## src/rtl/train_seq_pkg.sv

```systemverilog
// Shared definitions for the training-loop sequencer.
//   state_e  : FSM state encoding
//   layer_w  : derives the layer-index width from the layer count
package train_seq_pkg;

  typedef enum logic [2:0] {
    ST_IDLE  = 3'd0,
    ST_FWD   = 3'd1,
    ST_CHECK = 3'd2,
    ST_BWD   = 3'd3,
    ST_UPD   = 3'd4,
    ST_DONE  = 3'd5
  } state_e;

  // A single-layer network still needs a one-bit index.
  function automatic int layer_w(input int num_layers);
    int w;
    w = $clog2(num_layers);
    return (w < 1) ? 1 : w;
  endfunction

endpackage

```

## src/rtl/train_seq_ctrl_layer_idx_ctr.sv

```systemverilog
// Loadable up/down layer index counter.
//   clk_i, rst_i : clock, async active-low reset
//   clr_i        : synchronous clear, ignores en_i
//   en_i         : enable for all other operations
//   ld_zero_i    : load 0
//   ld_max_i     : load MAX_VAL
//   inc_i/dec_i  : count up / down
//   cnt_o        : current index
// Priority: clr, ld_zero, ld_max, inc, dec.
module layer_idx_ctr #(
  parameter int W       = 1,
  parameter int MAX_VAL = 0
) (
  input  logic         clk_i,
  input  logic         rst_i,
  input  logic         en_i,
  input  logic         clr_i,
  input  logic         ld_zero_i,
  input  logic         ld_max_i,
  input  logic         inc_i,
  input  logic         dec_i,
  output logic [W-1:0] cnt_o
);

  localparam logic [W-1:0] MAX_L = W'(MAX_VAL);
  localparam logic [W-1:0] ONE_L = W'(1);

  always_ff @(posedge clk_i or negedge rst_i) begin
    if (!rst_i) begin
      cnt_o <= '0;
    end else if (clr_i) begin
      cnt_o <= '0;
    end else if (en_i) begin
      if (ld_zero_i) begin
        cnt_o <= '0;
      end else if (ld_max_i) begin
        cnt_o <= MAX_L;
      end else if (inc_i) begin
        cnt_o <= cnt_o + ONE_L;
      end else if (dec_i) begin
        cnt_o <= cnt_o - ONE_L;
      end
    end
  end

endmodule

```

## src/rtl/train_seq_ctrl.sv

```systemverilog
// Training-loop sequencer: per-layer forward passes, loss check,
// reverse-order backward passes and a weight-update pulse, per epoch.
// Ends on loss convergence or on the epoch limit.
//   clk_i, rst_i      : clock, async active-low reset
//   en_i              : global enable (freezes everything when low)
//   start_i, abort_i  : run control; abort wins and ignores en_i
//   max_epochs_i      : epoch limit (0 = unlimited), sampled at start
//   loss_thresh_i     : convergence threshold, sampled at start
//   loss_i            : accumulated loss from the datapath
//   layer_done_i      : current layer pass complete
//   fwd_o, bwd_o      : pass direction active
//   layer_o           : active layer index
//   zero_loss_o       : pulse, clear loss accumulator
//   zero_final_o      : pulse, clear final-output registers
//   wupd_o            : pulse, commit weight updates
//   epoch_o           : weight updates completed this run
//   busy_o, done_o    : handshake status
//   converged_o       : run ended on loss <= threshold (valid in DONE)
//
// state | meaning
// IDLE  | waiting for start
// FWD   | forward pass, layer counts up
// CHECK | one cycle: convergence / epoch-limit decision
// BWD   | backward pass, layer counts down
// UPD   | one cycle: weight-update and clear pulses, epoch+1
// DONE  | run finished, status held until start or abort
module train_seq_ctrl
  import train_seq_pkg::*;
#(
  parameter int NUM_LAYERS = 2,
  parameter int LAYER_W    = layer_w(NUM_LAYERS),
  parameter int EPOCH_W    = 8,
  parameter int LOSS_W     = 8
) (
  input  logic               clk_i,
  input  logic               rst_i,
  input  logic               en_i,
  input  logic               start_i,
  input  logic               abort_i,
  input  logic [EPOCH_W-1:0] max_epochs_i,
  input  logic [LOSS_W-1:0]  loss_thresh_i,
  input  logic [LOSS_W-1:0]  loss_i,
  input  logic               layer_done_i,
  output logic               fwd_o,
  output logic               bwd_o,
  output logic [LAYER_W-1:0] layer_o,
  output logic               zero_loss_o,
  output logic               zero_final_o,
  output logic               wupd_o,
  output logic [EPOCH_W-1:0] epoch_o,
  output logic               busy_o,
  output logic               done_o,
  output logic               converged_o
);

  localparam logic [LAYER_W-1:0] LAST_L = LAYER_W'(NUM_LAYERS - 1);
  localparam logic [EPOCH_W-1:0] ONE_E  = EPOCH_W'(1);

  state_e              state_q, state_d;
  logic [EPOCH_W-1:0]  epoch_q, lim_q;
  logic [LOSS_W-1:0]   thr_q;
  logic                conv_q;
  logic [EPOCH_W-1:0]  epoch_nxt;

  logic lyr_clr, lyr_ld_zero, lyr_ld_max, lyr_inc, lyr_dec;
  logic ep_clr, ep_inc, cfg_ld, conv_set, conv_clr;
  logic zl_c, zf_c, wupd_c;

  assign epoch_nxt = epoch_q + ONE_E;

  always_comb begin
    state_d     = state_q;
    lyr_clr     = 1'b0;
    lyr_ld_zero = 1'b0;
    lyr_ld_max  = 1'b0;
    lyr_inc     = 1'b0;
    lyr_dec     = 1'b0;
    ep_clr      = 1'b0;
    ep_inc      = 1'b0;
    cfg_ld      = 1'b0;
    conv_set    = 1'b0;
    conv_clr    = 1'b0;
    zl_c        = 1'b0;
    zf_c        = 1'b0;
    wupd_c      = 1'b0;

    if (abort_i) begin
      state_d  = ST_IDLE;
      lyr_clr  = 1'b1;
      ep_clr   = 1'b1;
      conv_clr = 1'b1;
    end else if (en_i) begin
      case (state_q)
        ST_IDLE, ST_DONE: begin
          if (start_i) begin
            cfg_ld      = 1'b1;
            lyr_ld_zero = 1'b1;
            ep_clr      = 1'b1;
            conv_clr    = 1'b1;
            zl_c        = 1'b1;
            zf_c        = 1'b1;
            state_d     = ST_FWD;
          end
        end
        ST_FWD: begin
          if (layer_done_i) begin
            if (layer_o == LAST_L) state_d = ST_CHECK;
            else                   lyr_inc = 1'b1;
          end
        end
        ST_CHECK: begin
          if (loss_i <= thr_q) begin
            conv_set = 1'b1;
            state_d  = ST_DONE;
          end else if ((lim_q != '0) && (epoch_nxt == lim_q)) begin
            state_d = ST_DONE;
          end else begin
            lyr_ld_max = 1'b1;
            state_d    = ST_BWD;
          end
        end
        ST_BWD: begin
          if (layer_done_i) begin
            if (layer_o == '0) state_d = ST_UPD;
            else               lyr_dec = 1'b1;
          end
        end
        ST_UPD: begin
          wupd_c      = 1'b1;
          zl_c        = 1'b1;
          zf_c        = 1'b1;
          ep_inc      = 1'b1;
          lyr_ld_zero = 1'b1;
          state_d     = ST_FWD;
        end
        default: begin
          state_d = ST_IDLE;
          lyr_clr = 1'b1;
        end
      endcase
    end
  end

  always_ff @(posedge clk_i or negedge rst_i) begin
    if (!rst_i) begin
      state_q <= ST_IDLE;
      epoch_q <= '0;
      lim_q   <= '0;
      thr_q   <= '0;
      conv_q  <= 1'b0;
    end else begin
      state_q <= state_d;
      if (ep_clr)      epoch_q <= '0;
      else if (ep_inc) epoch_q <= epoch_nxt;
      if (cfg_ld) begin
        lim_q <= max_epochs_i;
        thr_q <= loss_thresh_i;
      end
      if (conv_clr)      conv_q <= 1'b0;
      else if (conv_set) conv_q <= 1'b1;
    end
  end

  layer_idx_ctr #(
    .W       (LAYER_W),
    .MAX_VAL (NUM_LAYERS - 1)
  ) u_layer_idx (
    .clk_i     (clk_i),
    .rst_i     (rst_i),
    .en_i      (en_i),
    .clr_i     (lyr_clr),
    .ld_zero_i (lyr_ld_zero),
    .ld_max_i  (lyr_ld_max),
    .inc_i     (lyr_inc),
    .dec_i     (lyr_dec),
    .cnt_o     (layer_o)
  );

  assign fwd_o       = (state_q == ST_FWD);
  assign bwd_o       = (state_q == ST_BWD);
  assign busy_o      = (state_q == ST_FWD) || (state_q == ST_CHECK) ||
                       (state_q == ST_BWD) || (state_q == ST_UPD);
  assign done_o      = (state_q == ST_DONE);
  assign epoch_o     = epoch_q;
  assign converged_o = conv_q;

  // Gate with reset so a start_i seen while in reset cannot leak a pulse.
  assign zero_loss_o  = zl_c   & rst_i;
  assign zero_final_o = zf_c   & rst_i;
  assign wupd_o       = wupd_c & rst_i;

endmodule

```

## config.mk

```make
export PLATFORM = asap7
export DESIGN_NAME = train_seq_ctrl
export DESIGN_NICKNAME = d
export VERILOG_FILES = /design/src/rtl/train_seq_pkg.sv /design/src/rtl/train_seq_ctrl_layer_idx_ctr.sv /design/src/rtl/train_seq_ctrl.sv
export SDC_FILE = /design/constraint.sdc
export NUM_CORES = 1
export LEC_CHECK = 0
export BUFFER_PORTS_ARGS = -buffer_cell BUFx2_ASAP7_75t_R
export CAP_MARGIN = 25
export CELL_PAD_IN_SITES_DETAIL_PLACEMENT = 1
export CELL_PAD_IN_SITES_GLOBAL_PLACEMENT = 2
export CORE_ASPECT_RATIO = 0.6
export CORE_UTILIZATION = 34
export CORNER = WC
export CTS_BUF_LIST = BUFx4_ASAP7_75t_R BUFx8_ASAP7_75t_R
export CTS_CLUSTER_DIAMETER = 30
export DETAILED_ROUTE_END_ITERATION = 10
export PLACE_DENSITY = 0.77
export SLEW_MARGIN = 20
export SYNTH_ARGS = -nofsm -noshare
export SYNTH_HDL_FRONTEND = slang
export SYNTH_SLANG_ARGS = --single-unit
```

## constraint.sdc

```tcl
# times in ps, capacitances in fF
create_clock -name clk_i -period 501 [get_ports clk_i]
set_clock_uncertainty 15 [all_clocks]
set_input_delay 100.2 -clock clk_i [delete_from_list [all_inputs] [get_ports clk_i]]
set_output_delay 100.2 -clock clk_i [all_outputs]
set_load 2 [all_outputs]
```

==> impl_metrics.toml, run 1 <==
[run_status]
status = "complete, but fails checks"
violations = "negative setup slack"

[sta]
finalSetupViolations = 3
worstMarginPinSlew_ps = 204.2
finalHoldViolations = 0
fmax_ghz = 1.927
fin_crit_sh_pct = 103.6
report.final.slew_viol_count = 0
worst_slack_ps = -17.83
tns_ps = -43.74
max_slew_margin_pct = 36.19
layout_min_cycle_time_ps = 518.8
rsz0062_at_grt = "yes"

[placed_design]
dpl.hpwl_um = 512.1
place_area_um2 = 35.39
port-buffer-count = 46
gp_congestion = 0.5289
place_inst = 340
dp_worst_setup_slack_ps = 6.699

[critical_path]
worst-endpoint-arrival_ps = 404
end_kind = "primary output"
cpPeakStageDelay_ps = 115
crit_type = "flip-flop to primary output"
critPathSlowestCell = "DFFASRHQNx1"
cp.required_ps = 386
critical_path.cell_chain = "XNOR2x2 -> AND4x2 -> AND2x4 -> OA21x2 -> BUFx3"
start_kind = "flip-flop"
critPathMaxFanout = 4

[die]
start_util_pct = 35.07
core_um2 = 83.78
fp.dieArea_um2 = 128.8
dieWidth_um = 14
pin_count = 47
die_h_um = 9.200
rows = 26

[layout]
multi_input_area_um2 = 16.17
areaGrowthSynthToFinish_pct = 24.47
nets = 329
post-route-cell-area_um2 = 36.57
fin_cells = 352
drive_gt1_share_pct = 43.00
fillers = 554
n_antenna_cell = 0
regArea_um2 = 10.99

[yosys]
ys_types = 37
synthDominantCellAreaShare_pct = 37.42
syn_area_um2 = 29.38
yosysTopAreaCell = "DFFASRHQNx1"
ys_warn_count = 1
ys_async_sr_fraction_pct = 100.0
synth_ff_type = "DFFASRHQNx1"
synth.top_cells.by_area = "DFFASRHQNx1 (37%), XNOR2x2 (6.0%), NOR2x1 (6.0%), AO21x1 (5.7%), XOR2x2 (4.4%)"
ys_seq_area_share_pct = 37.42
syn_inst = 214
synth-seq-cells = 29
avgSynthCellArea_um2 = 0.1373

[global_routing]
grt_pass1_vias = 2136
grt_use_total_pct = 6.485
overflow = 0
grt_max_degree = 33
grt_pass1_wl_mm = 1.044

[detailed_routing]
drc = 0
wire_per_inst_um = 1.872
viasPerCell = 6.304
antenna_left = 0
dr.pass1.iters = 3
drt_wl_total_um = 659
first_iter_violations = 46
via_count = 2219

[clocking]
cts.sink_count = 29
clock_latency_ps = 80
cts_tree = "done"
cts_buffers = 5
cts_buffer_depth = 2
clk_pin_slew_worst_paths_ps = 34
cts-root-buf = "BUFx4"
h-tree-depth = 2

[min_path]
hold_class = "input pin to flip-flop"

[pwr]
ir_worst_vdd_mv = 1.013
power_leakage_nw = 396.3
total_power_mw = 0.1688
pwr_density_cell_nw_per_um2 = 4615

[run]
cap_violations = 0
[state kept, by name, indices dropped and copies added (netlist names)]
signal             count
epoch_o                8
lim_q                  8
thr_q                  8
u_layer_idx.cnt_o      1
converged_o            1
state_q                3
[worst max-delay path: cells and delay by family, from the launching register on]
kind	cells	cell delay, ps
compound gates	1	33
buf+inv	1	28
flops	1	115
xor+xnor	1	57
simple gates	2	89
[layout make-up]
class / count / share of cell area [%]
clock buffer: 5 / 1.396
clock inverter: 3 / 0.5582
inverter: 23 / 2.871
multi-input combinational: 147 / 44.22
sequential: 29 / 30.06
tap: 52 / 4.147
tie: 29 / 3.469
timing repair buffer: 64 / 13.28
[routing by layer]
metal / global-route usage, % / share of wire, % / wire length [um]
M5: 2.139 / 3.5 / 23
M4: 3.405 / 10 / 69
M2: 16.48 / 46 / 306
M6: 0 / 0 / 0
M7: 0 / 0 / 0
M3: 10.16 / 39 / 260
[final timing paths]
check / slack [ps] / depth (start not counted) / to / startpoint
worst max register to register: 10 / 7 / state_q[2]$_DFFE_PN0P_ / epoch_o[0]$_DFFE_PN0P_
min in group asynchronous: 73 / 2 / epoch_o[5]$_DFFE_PN0P_ / rst_i
worst min register to register: 94 / 2 / converged_o$_DFFE_PN0P_ / converged_o$_DFFE_PN0P_
worst min-delay path: 32 / 2 / thr_q[6]$_DFFE_PN0P_ / loss_thresh_i[6]
worst max-delay path: -18 / 5 / zero_final_o / state_q[0]$_DFFE_PN0P_
max in group asynchronous: 349 / 2 / thr_q[3]$_DFFE_PN0P_ / rst_i
[what timing repair did]
action	4_1_cts	5_1_grt
hold buffers	0	0
setup buffers	3	1
pin swaps	4	1
setup endpoints to repair	3	4
gates resized for setup	7	1
[synth_stat cells, types with 4 or more instances]
cell,count
NOR2x1,20
OR2x2,5
AO21x1,19
OAI21x1,4
OA211x2,5
INVx1,22
OA21x2,6
XOR2x2,8
BUFx2,11
XNOR2x2,11
OR3x1,8
OR5x1,4
DFFASRHQNx1,29
NAND2x1,6
AND3x1,14
AND2x2,9
[cell families after synthesis]
kind of cell | count (synthesis) | synth area share [%]
buffers and inverters | 37 | 7.692
DFF | 29 | 37.42
other | 1 | 0.1489
AOI/OAI and AO/OA | 44 | 16.23
adders and majority gates | 2 | 0.8933
xor gates and xnor gates | 20 | 10.97
and+or+nand+nor | 81 | 26.65
[placed cells by master, fill, tap and decap left out, drive strengths merged]
cell type  count
AO221          2
AOI211         2
AND3          15
OR2            6
AO21          20
OAI22          2
BUF           69
AOI21          1
OA211          5
OR5            4
AND2           9
OAI21          4
AO22           1
MAJ            2
NAND2          6
XNOR2         12
AND4           3
OA22           1
NAND3          1
DFFASRHQN     29
OR3            8
AND5           3
XOR2           8
NOR2          20
NOR3           2
TIEHI         29
OA21           6
INV           26
OR4            4
[power by group]
group	switching, mW	internal (mW)	leakage, nW	total (mW)
clock	0.0208	0.0158	11.1	0.0366
combinational	0.0270	0.0400	324	0.0673
sequential	0.0114	0.0534	61.1	0.0648
total	0.0592	0.109	396	0.169
[metrics by stage]
step	hold WS, ps	utilization [%]
finish	31.75	43.65
CTS	28.95	43.54
floorplan	56.95	-
detailed placement	94.04	42.24
global route	26.06	43.65
global placement	92.94	42.24
Note: power is estimated with default switching activity, not from simulation.
==> inputs of run 2 (changes only) <==
--- a/config.mk
+++ b/config.mk
@@ -7,7 +7,7 @@
 export LEC_CHECK = 0
 export BUFFER_PORTS_ARGS = -buffer_cell BUFx2_ASAP7_75t_R
 export CAP_MARGIN = 25
-export CELL_PAD_IN_SITES_DETAIL_PLACEMENT = 1
+export CELL_PAD_IN_SITES_DETAIL_PLACEMENT = 0
 export CELL_PAD_IN_SITES_GLOBAL_PLACEMENT = 2
 export CORE_ASPECT_RATIO = 0.6
 export CORE_UTILIZATION = 34
==> impl_metrics.toml, run 2 (synthesized netlist as in run 1, its figures left out) <==
[critical_path]
cp.required_ps = 386
critPathMaxFanout = 4
crit_type = "flip-flop to primary output"
r2r_slack_ps = 9
worst-endpoint-arrival_ps = 394
critPathBufInv = 1
path_delay_family = "flip-flops"
end_kind = "primary output"
cpPeakStageDelay_ps = 112
critical_path.cell_chain = "XNOR2x2 -> AND4x2 -> AND2x4 -> OA21x2 -> BUFx3"
start_kind = "flip-flop"
critPathSlowestCell = "DFFASRHQNx1"

[pwr]
power_leakage_nw = 394.5
ir_worst_vdd_mv = 1.456
pwr_density_cell_nw_per_um2 = 4539

[detailed_routing]
dr_wl_m4_um = 68
drc = 0
drt_wl_total_um = 617
viasPerCell = 6.199
via_count = 2176
dr.pass1.iters = 3
first_iter_violations = 53
wl_m2_um = 290
wire_per_inst_um = 1.758
antenna_left = 0
m3_length_um = 236

[sta]
finalHoldViolations = 0
worstMarginPinSlew_ps = 198.7
worst_slack_ps = -8.070
rsz0062_at_grt = "yes"
fin_crit_sh_pct = 101.6
report.final.slew_viol_count = 0
finalSetupViolations = 2
layout_min_cycle_time_ps = 509.1
fmax_ghz = 1.964
max_slew_margin_pct = 37.91

[die]
dieWidth_um = 14
start_util_pct = 35.07
pin_count = 47
die_h_um = 9.200
rows = 26
fp.dieArea_um2 = 128.8
core_um2 = 83.78

[clocking]
clock_latency_ps = 78
cts.sink_count = 29
cts_buffers = 5
h-tree-depth = 2
cts_tree = "done"
cts-root-buf = "BUFx4"
cts_buffer_depth = 2
clk_pin_slew_worst_paths_ps = 30

[layout]
areaGrowthSynthToFinish_pct = 24.17
utilization_pct = 43.54
nets = 329
n_antenna_cell = 0
drive_gt1_share_pct = 42.81
mostFrequentLayoutCells = "BUFx2 (58), DFFASRHQNx1 (29), TIEHIx1 (29)"
final_common_cell = "BUFx2"
post-route-cell-area_um2 = 36.48

[run_status]
status = "complete, but fails checks"
violations = "negative setup slack"

[global_routing]
grt_pass1_vias = 2020
overflow = 0
grt_max_degree = 33
grt_use_total_pct = 6.139
grt_pass1_wl_um = 995

[placed_design]
place_area_um2 = 35.39
gp_congestion = 0.5289
dpl.hpwl_um = 483.7
port-buffer-count = 46

[min_path]
hold_class = "input pin to flip-flop"

[run]
cap_violations = 0
run 2: cell types whose count changed in the layout (fill, tap and decap cells not counted):
cell | previous run | this run
INVx3 | 2 | 1
BUFx3 | 5 | 4
BUFx2 | 57 | 58
run 2: area by class of cell:
cell class / count / area [um^2]
clock inverters: 2 / 0.1312
inverters: 23 / 1.050
well taps: 52 / 1.516
multi-input cells: 147 / 16.17
fillers: 441 / 47.30
flip-flops and latches: 29 / 10.99
clock buffers: 5 / 0.5103
repair buffers: 64 / 4.841
tie cells: 29 / 1.268
run 2: path summary, 6_finish.rpt:
kind                       depth (start not counted)                     from                      end
min in group asynchronous                          2                    rst_i   epoch_o[5]$_DFFE_PN0P_
max reg2reg                                        6   epoch_o[4]$_DFFE_PN0P_   state_q[2]$_DFFE_PN0P_
max in group asynchronous                          2                    rst_i     thr_q[5]$_DFFE_PN0P_
max                                                5   state_q[0]$_DFFE_PN0P_              zero_loss_o
min                                                2         loss_thresh_i[3]     thr_q[3]$_DFFE_PN0P_
min reg2reg                                        2  converged_o$_DFFE_PN0P_  converged_o$_DFFE_PN0P_
run 2: where the power goes:
part           internal (mW)  total [mW]  switching, mW
Sequential            0.0534      0.0647         0.0112
Clock                 0.0151      0.0339         0.0188
Combinational         0.0401      0.0670         0.0266
Total                  0.109       0.166         0.0565
run 2: repair_timing:
item                       in CTS  in global routing
setup endpoints to repair       3                  5
gates resized for setup         2                  6
setup buffers                   2                  2
hold buffers                    0                  0
pin swaps                       2                  3
gates cloned                    0                  0
run 2: metrics by stage:
step / instances / hold slack, ps / power (mW) / TNS (ps) / worst slack, ps
2_1_floorplan: 242 / 56.95 / 0.1200 / 0 / 0.6562
3_5_place_dp: 340 / 94.64 / 0.1323 / 0 / 11.16
3_3_place_gp: 340 / 92.94 / 0.1321 / 0 / 15.53
5_1_grt: 351 / 29.12 / 0.1725 / -50.10 / -21.28
4_1_cts: 349 / 32.66 / 0.1663 / -35.69 / -17.29
6_report: 351 / 34.36 / 0.1656 / -16.12 / -8.070
run 2: layer usage:
metal	GRT usage (%)	vias to the layer above	part of all wire, %
M1	-	864	-
M3	9.438	129	38
M4	3.250	27	11
M7	0	-	0
M5	1.717	0	3.4
M2	16.06	1156	47
M6	0	0	0
==> inputs of run 3 (changes only) <==
--- a/config.mk
+++ b/config.mk
@@ -16,6 +16,7 @@
 export CTS_CLUSTER_DIAMETER = 30
 export DETAILED_ROUTE_END_ITERATION = 10
 export PLACE_DENSITY = 0.77
+export REMOVE_ABC_BUFFERS = 1
 export SLEW_MARGIN = 20
 export SYNTH_ARGS = -nofsm -noshare
 export SYNTH_HDL_FRONTEND = slang
==> impl_metrics.toml, run 3 (synthesized netlist as in run 1, its figures left out) <==
[run_status]
status = "complete, but fails checks"
violations = "negative setup slack"

[detailed_routing]
first_iter_violations = 61
viasPerCell = 6.061
m3_length_um = 229
drc = 0
wire_per_inst_um = 1.669
wl_m2_um = 282
drt_wl_total_um = 599
dr.pass1.iters = 3
via_count = 2176
antenna_left = 0
dr_wl_m4_um = 70

[die]
fp.dieArea_um2 = 128.8
dieWidth_um = 14
die_h_um = 9.200
start_util_pct = 35.07
core_um2 = 83.78
pin_count = 47
rows = 26

[layout]
drive_gt1_share_pct = 43.65
fin_cells = 359
utilization_pct = 44.34
final_common_cell = "BUFx2"
areaGrowthSynthToFinish_pct = 26.45
mostFrequentLayoutCells = "BUFx2 (65), DFFASRHQNx1 (29), TIEHIx1 (29)"
post-route-cell-area_um2 = 37.15
nets = 336
fillers = 449
n_antenna_cell = 0

[sta]
worst_slack_ps = -5.161
rsz0062_at_grt = "yes"
fin_crit_sh_pct = 101.0
report.final.slew_viol_count = 0
finalSetupViolations = 2
tns_ps = -10.28
finalHoldViolations = 0
layout_min_cycle_time_ps = 506.2
hold_ws_ps = 20.83
max_slew_margin_pct = 40.13
worstMarginPinSlew_ps = 191.6
fmax_ghz = 1.976

[clocking]
clk_pin_slew_worst_paths_ps = 29
clock_latency_ps = 77
cts_buffers = 5
cts-root-buf = "BUFx4"
cts.sink_count = 29
cts_buffer_depth = 2
h-tree-depth = 2
cts_tree = "done"

[pwr]
total_power_mw = 0.1749
power_leakage_nw = 406.3
pwr_density_cell_nw_per_um2 = 4709
ir_worst_vdd_mv = 1.328

[critical_path]
cp.required_ps = 386
rr_startpoint = "epoch_o[1]$_DFFE_PN0P_"
worst-endpoint-arrival_ps = 391
cpPeakStageDelay_ps = 112
critPathSlowestCell = "DFFASRHQNx1"
start_kind = "flip-flop"
path_delay_family = "flip-flops"
crit_type = "flip-flop to primary output"
r2r_slack_ps = 11
critPathMaxFanout = 4
timing.rr.end = "state_q[2]$_DFFE_PN0P_"
end_kind = "primary output"
critical_path.cell_chain = "XNOR2x2 -> AND4x1 -> AND2x2 -> OA21x2 -> BUFx3"
r2r_cells = 7
critPathBufInv = 1

[global_routing]
grt_use_total_pct = 5.955
grt_pass1_wl_um = 986
overflow = 0
grt_max_degree = 33
grt_pass1_vias = 2034

[placed_design]
place_inst = 340
gp_congestion = 0.5291
port-buffer-count = 46
dp_worst_setup_slack_ps = 11.43
dpl.hpwl_um = 463.8
place_area_um2 = 35.27

[run]
cap_violations = 0

[min_path]
hold_class = "input pin to async pin"
==> run 3: cell count changes in the layout (fill, tap and decap cells not counted), sizes merged <==
cell / before / now
BUF: 69 / 78
INV: 25 / 24
==> run 3: timing repair <==
| action | in CTS | in global routing |
|---|---|---|
| pin swaps | 2 | 1 |
| setup buffers | 6 | 4 |
| setup endpoints to repair | 4 | 5 |
| hold buffers | 1 | 0 |
| hold endpoints to repair | 2 | 0 |
| gates resized for setup | 4 | 4 |
==> run 3: metal layers <==
metal	GRT usage [%]	vias up	share of wire (%)
M5	1.523	0	2.7
M6	0	0	0
M1	-	880	-
M4	3.466	23	12
M2	15.15	1140	47
M3	9.366	133	38
M7	0	-	0
==> run 3: cell type report <==
type | count | area, um^2 | share of cell area, %
clock inverters | 1 | 0.05832 | 0.1570
multi-input cells | 147 | 16.08 | 43.29
tie cells | 29 | 1.268 | 3.414
repair buffers | 71 | 5.322 | 14.32
clock buffers | 7 | 0.8602 | 2.316
well taps | 52 | 1.516 | 4.082
inverters | 23 | 1.050 | 2.826
flip-flops and latches | 29 | 10.99 | 29.59
==> run 3: worst max-delay path by stage <==
| stage | start | endpoint | slack [ps] | cells after the start |
|---|---|---|---|---|
| 6_report | state_q[0]$_DFFE_PN0P_ | zero_final_o | -5 | 5 |
| 5_1_grt | state_q[0]$_DFFE_PN0P_ | zero_final_o | -17 | 5 |
| 4_1_cts | state_q[0]$_DFFE_PN0P_ | zero_final_o | -4 | 5 |
| 3_3_place_gp | epoch_o[3]$_DFFE_PN0P_ | state_q[2]$_DFFE_PN0P_ | 17 | 7 |
| 3_5_place_dp | epoch_o[1]$_DFFE_PN0P_ | state_q[2]$_DFFE_PN0P_ | 11 | 7 |
| 2_1_floorplan | state_q[2]$_DFFE_PN0P_ | zero_final_o | -40 | 4 |
==> run 3: where the power goes <==
part	switching, mW	leakage (nW)	internal, mW	total (mW)
Combinational	0.0266	330	0.0404	0.0674
Clock	0.0184	15.6	0.0249	0.0433
Sequential	0.0108	61.1	0.0534	0.0643
Total	0.0558	406	0.119	0.175
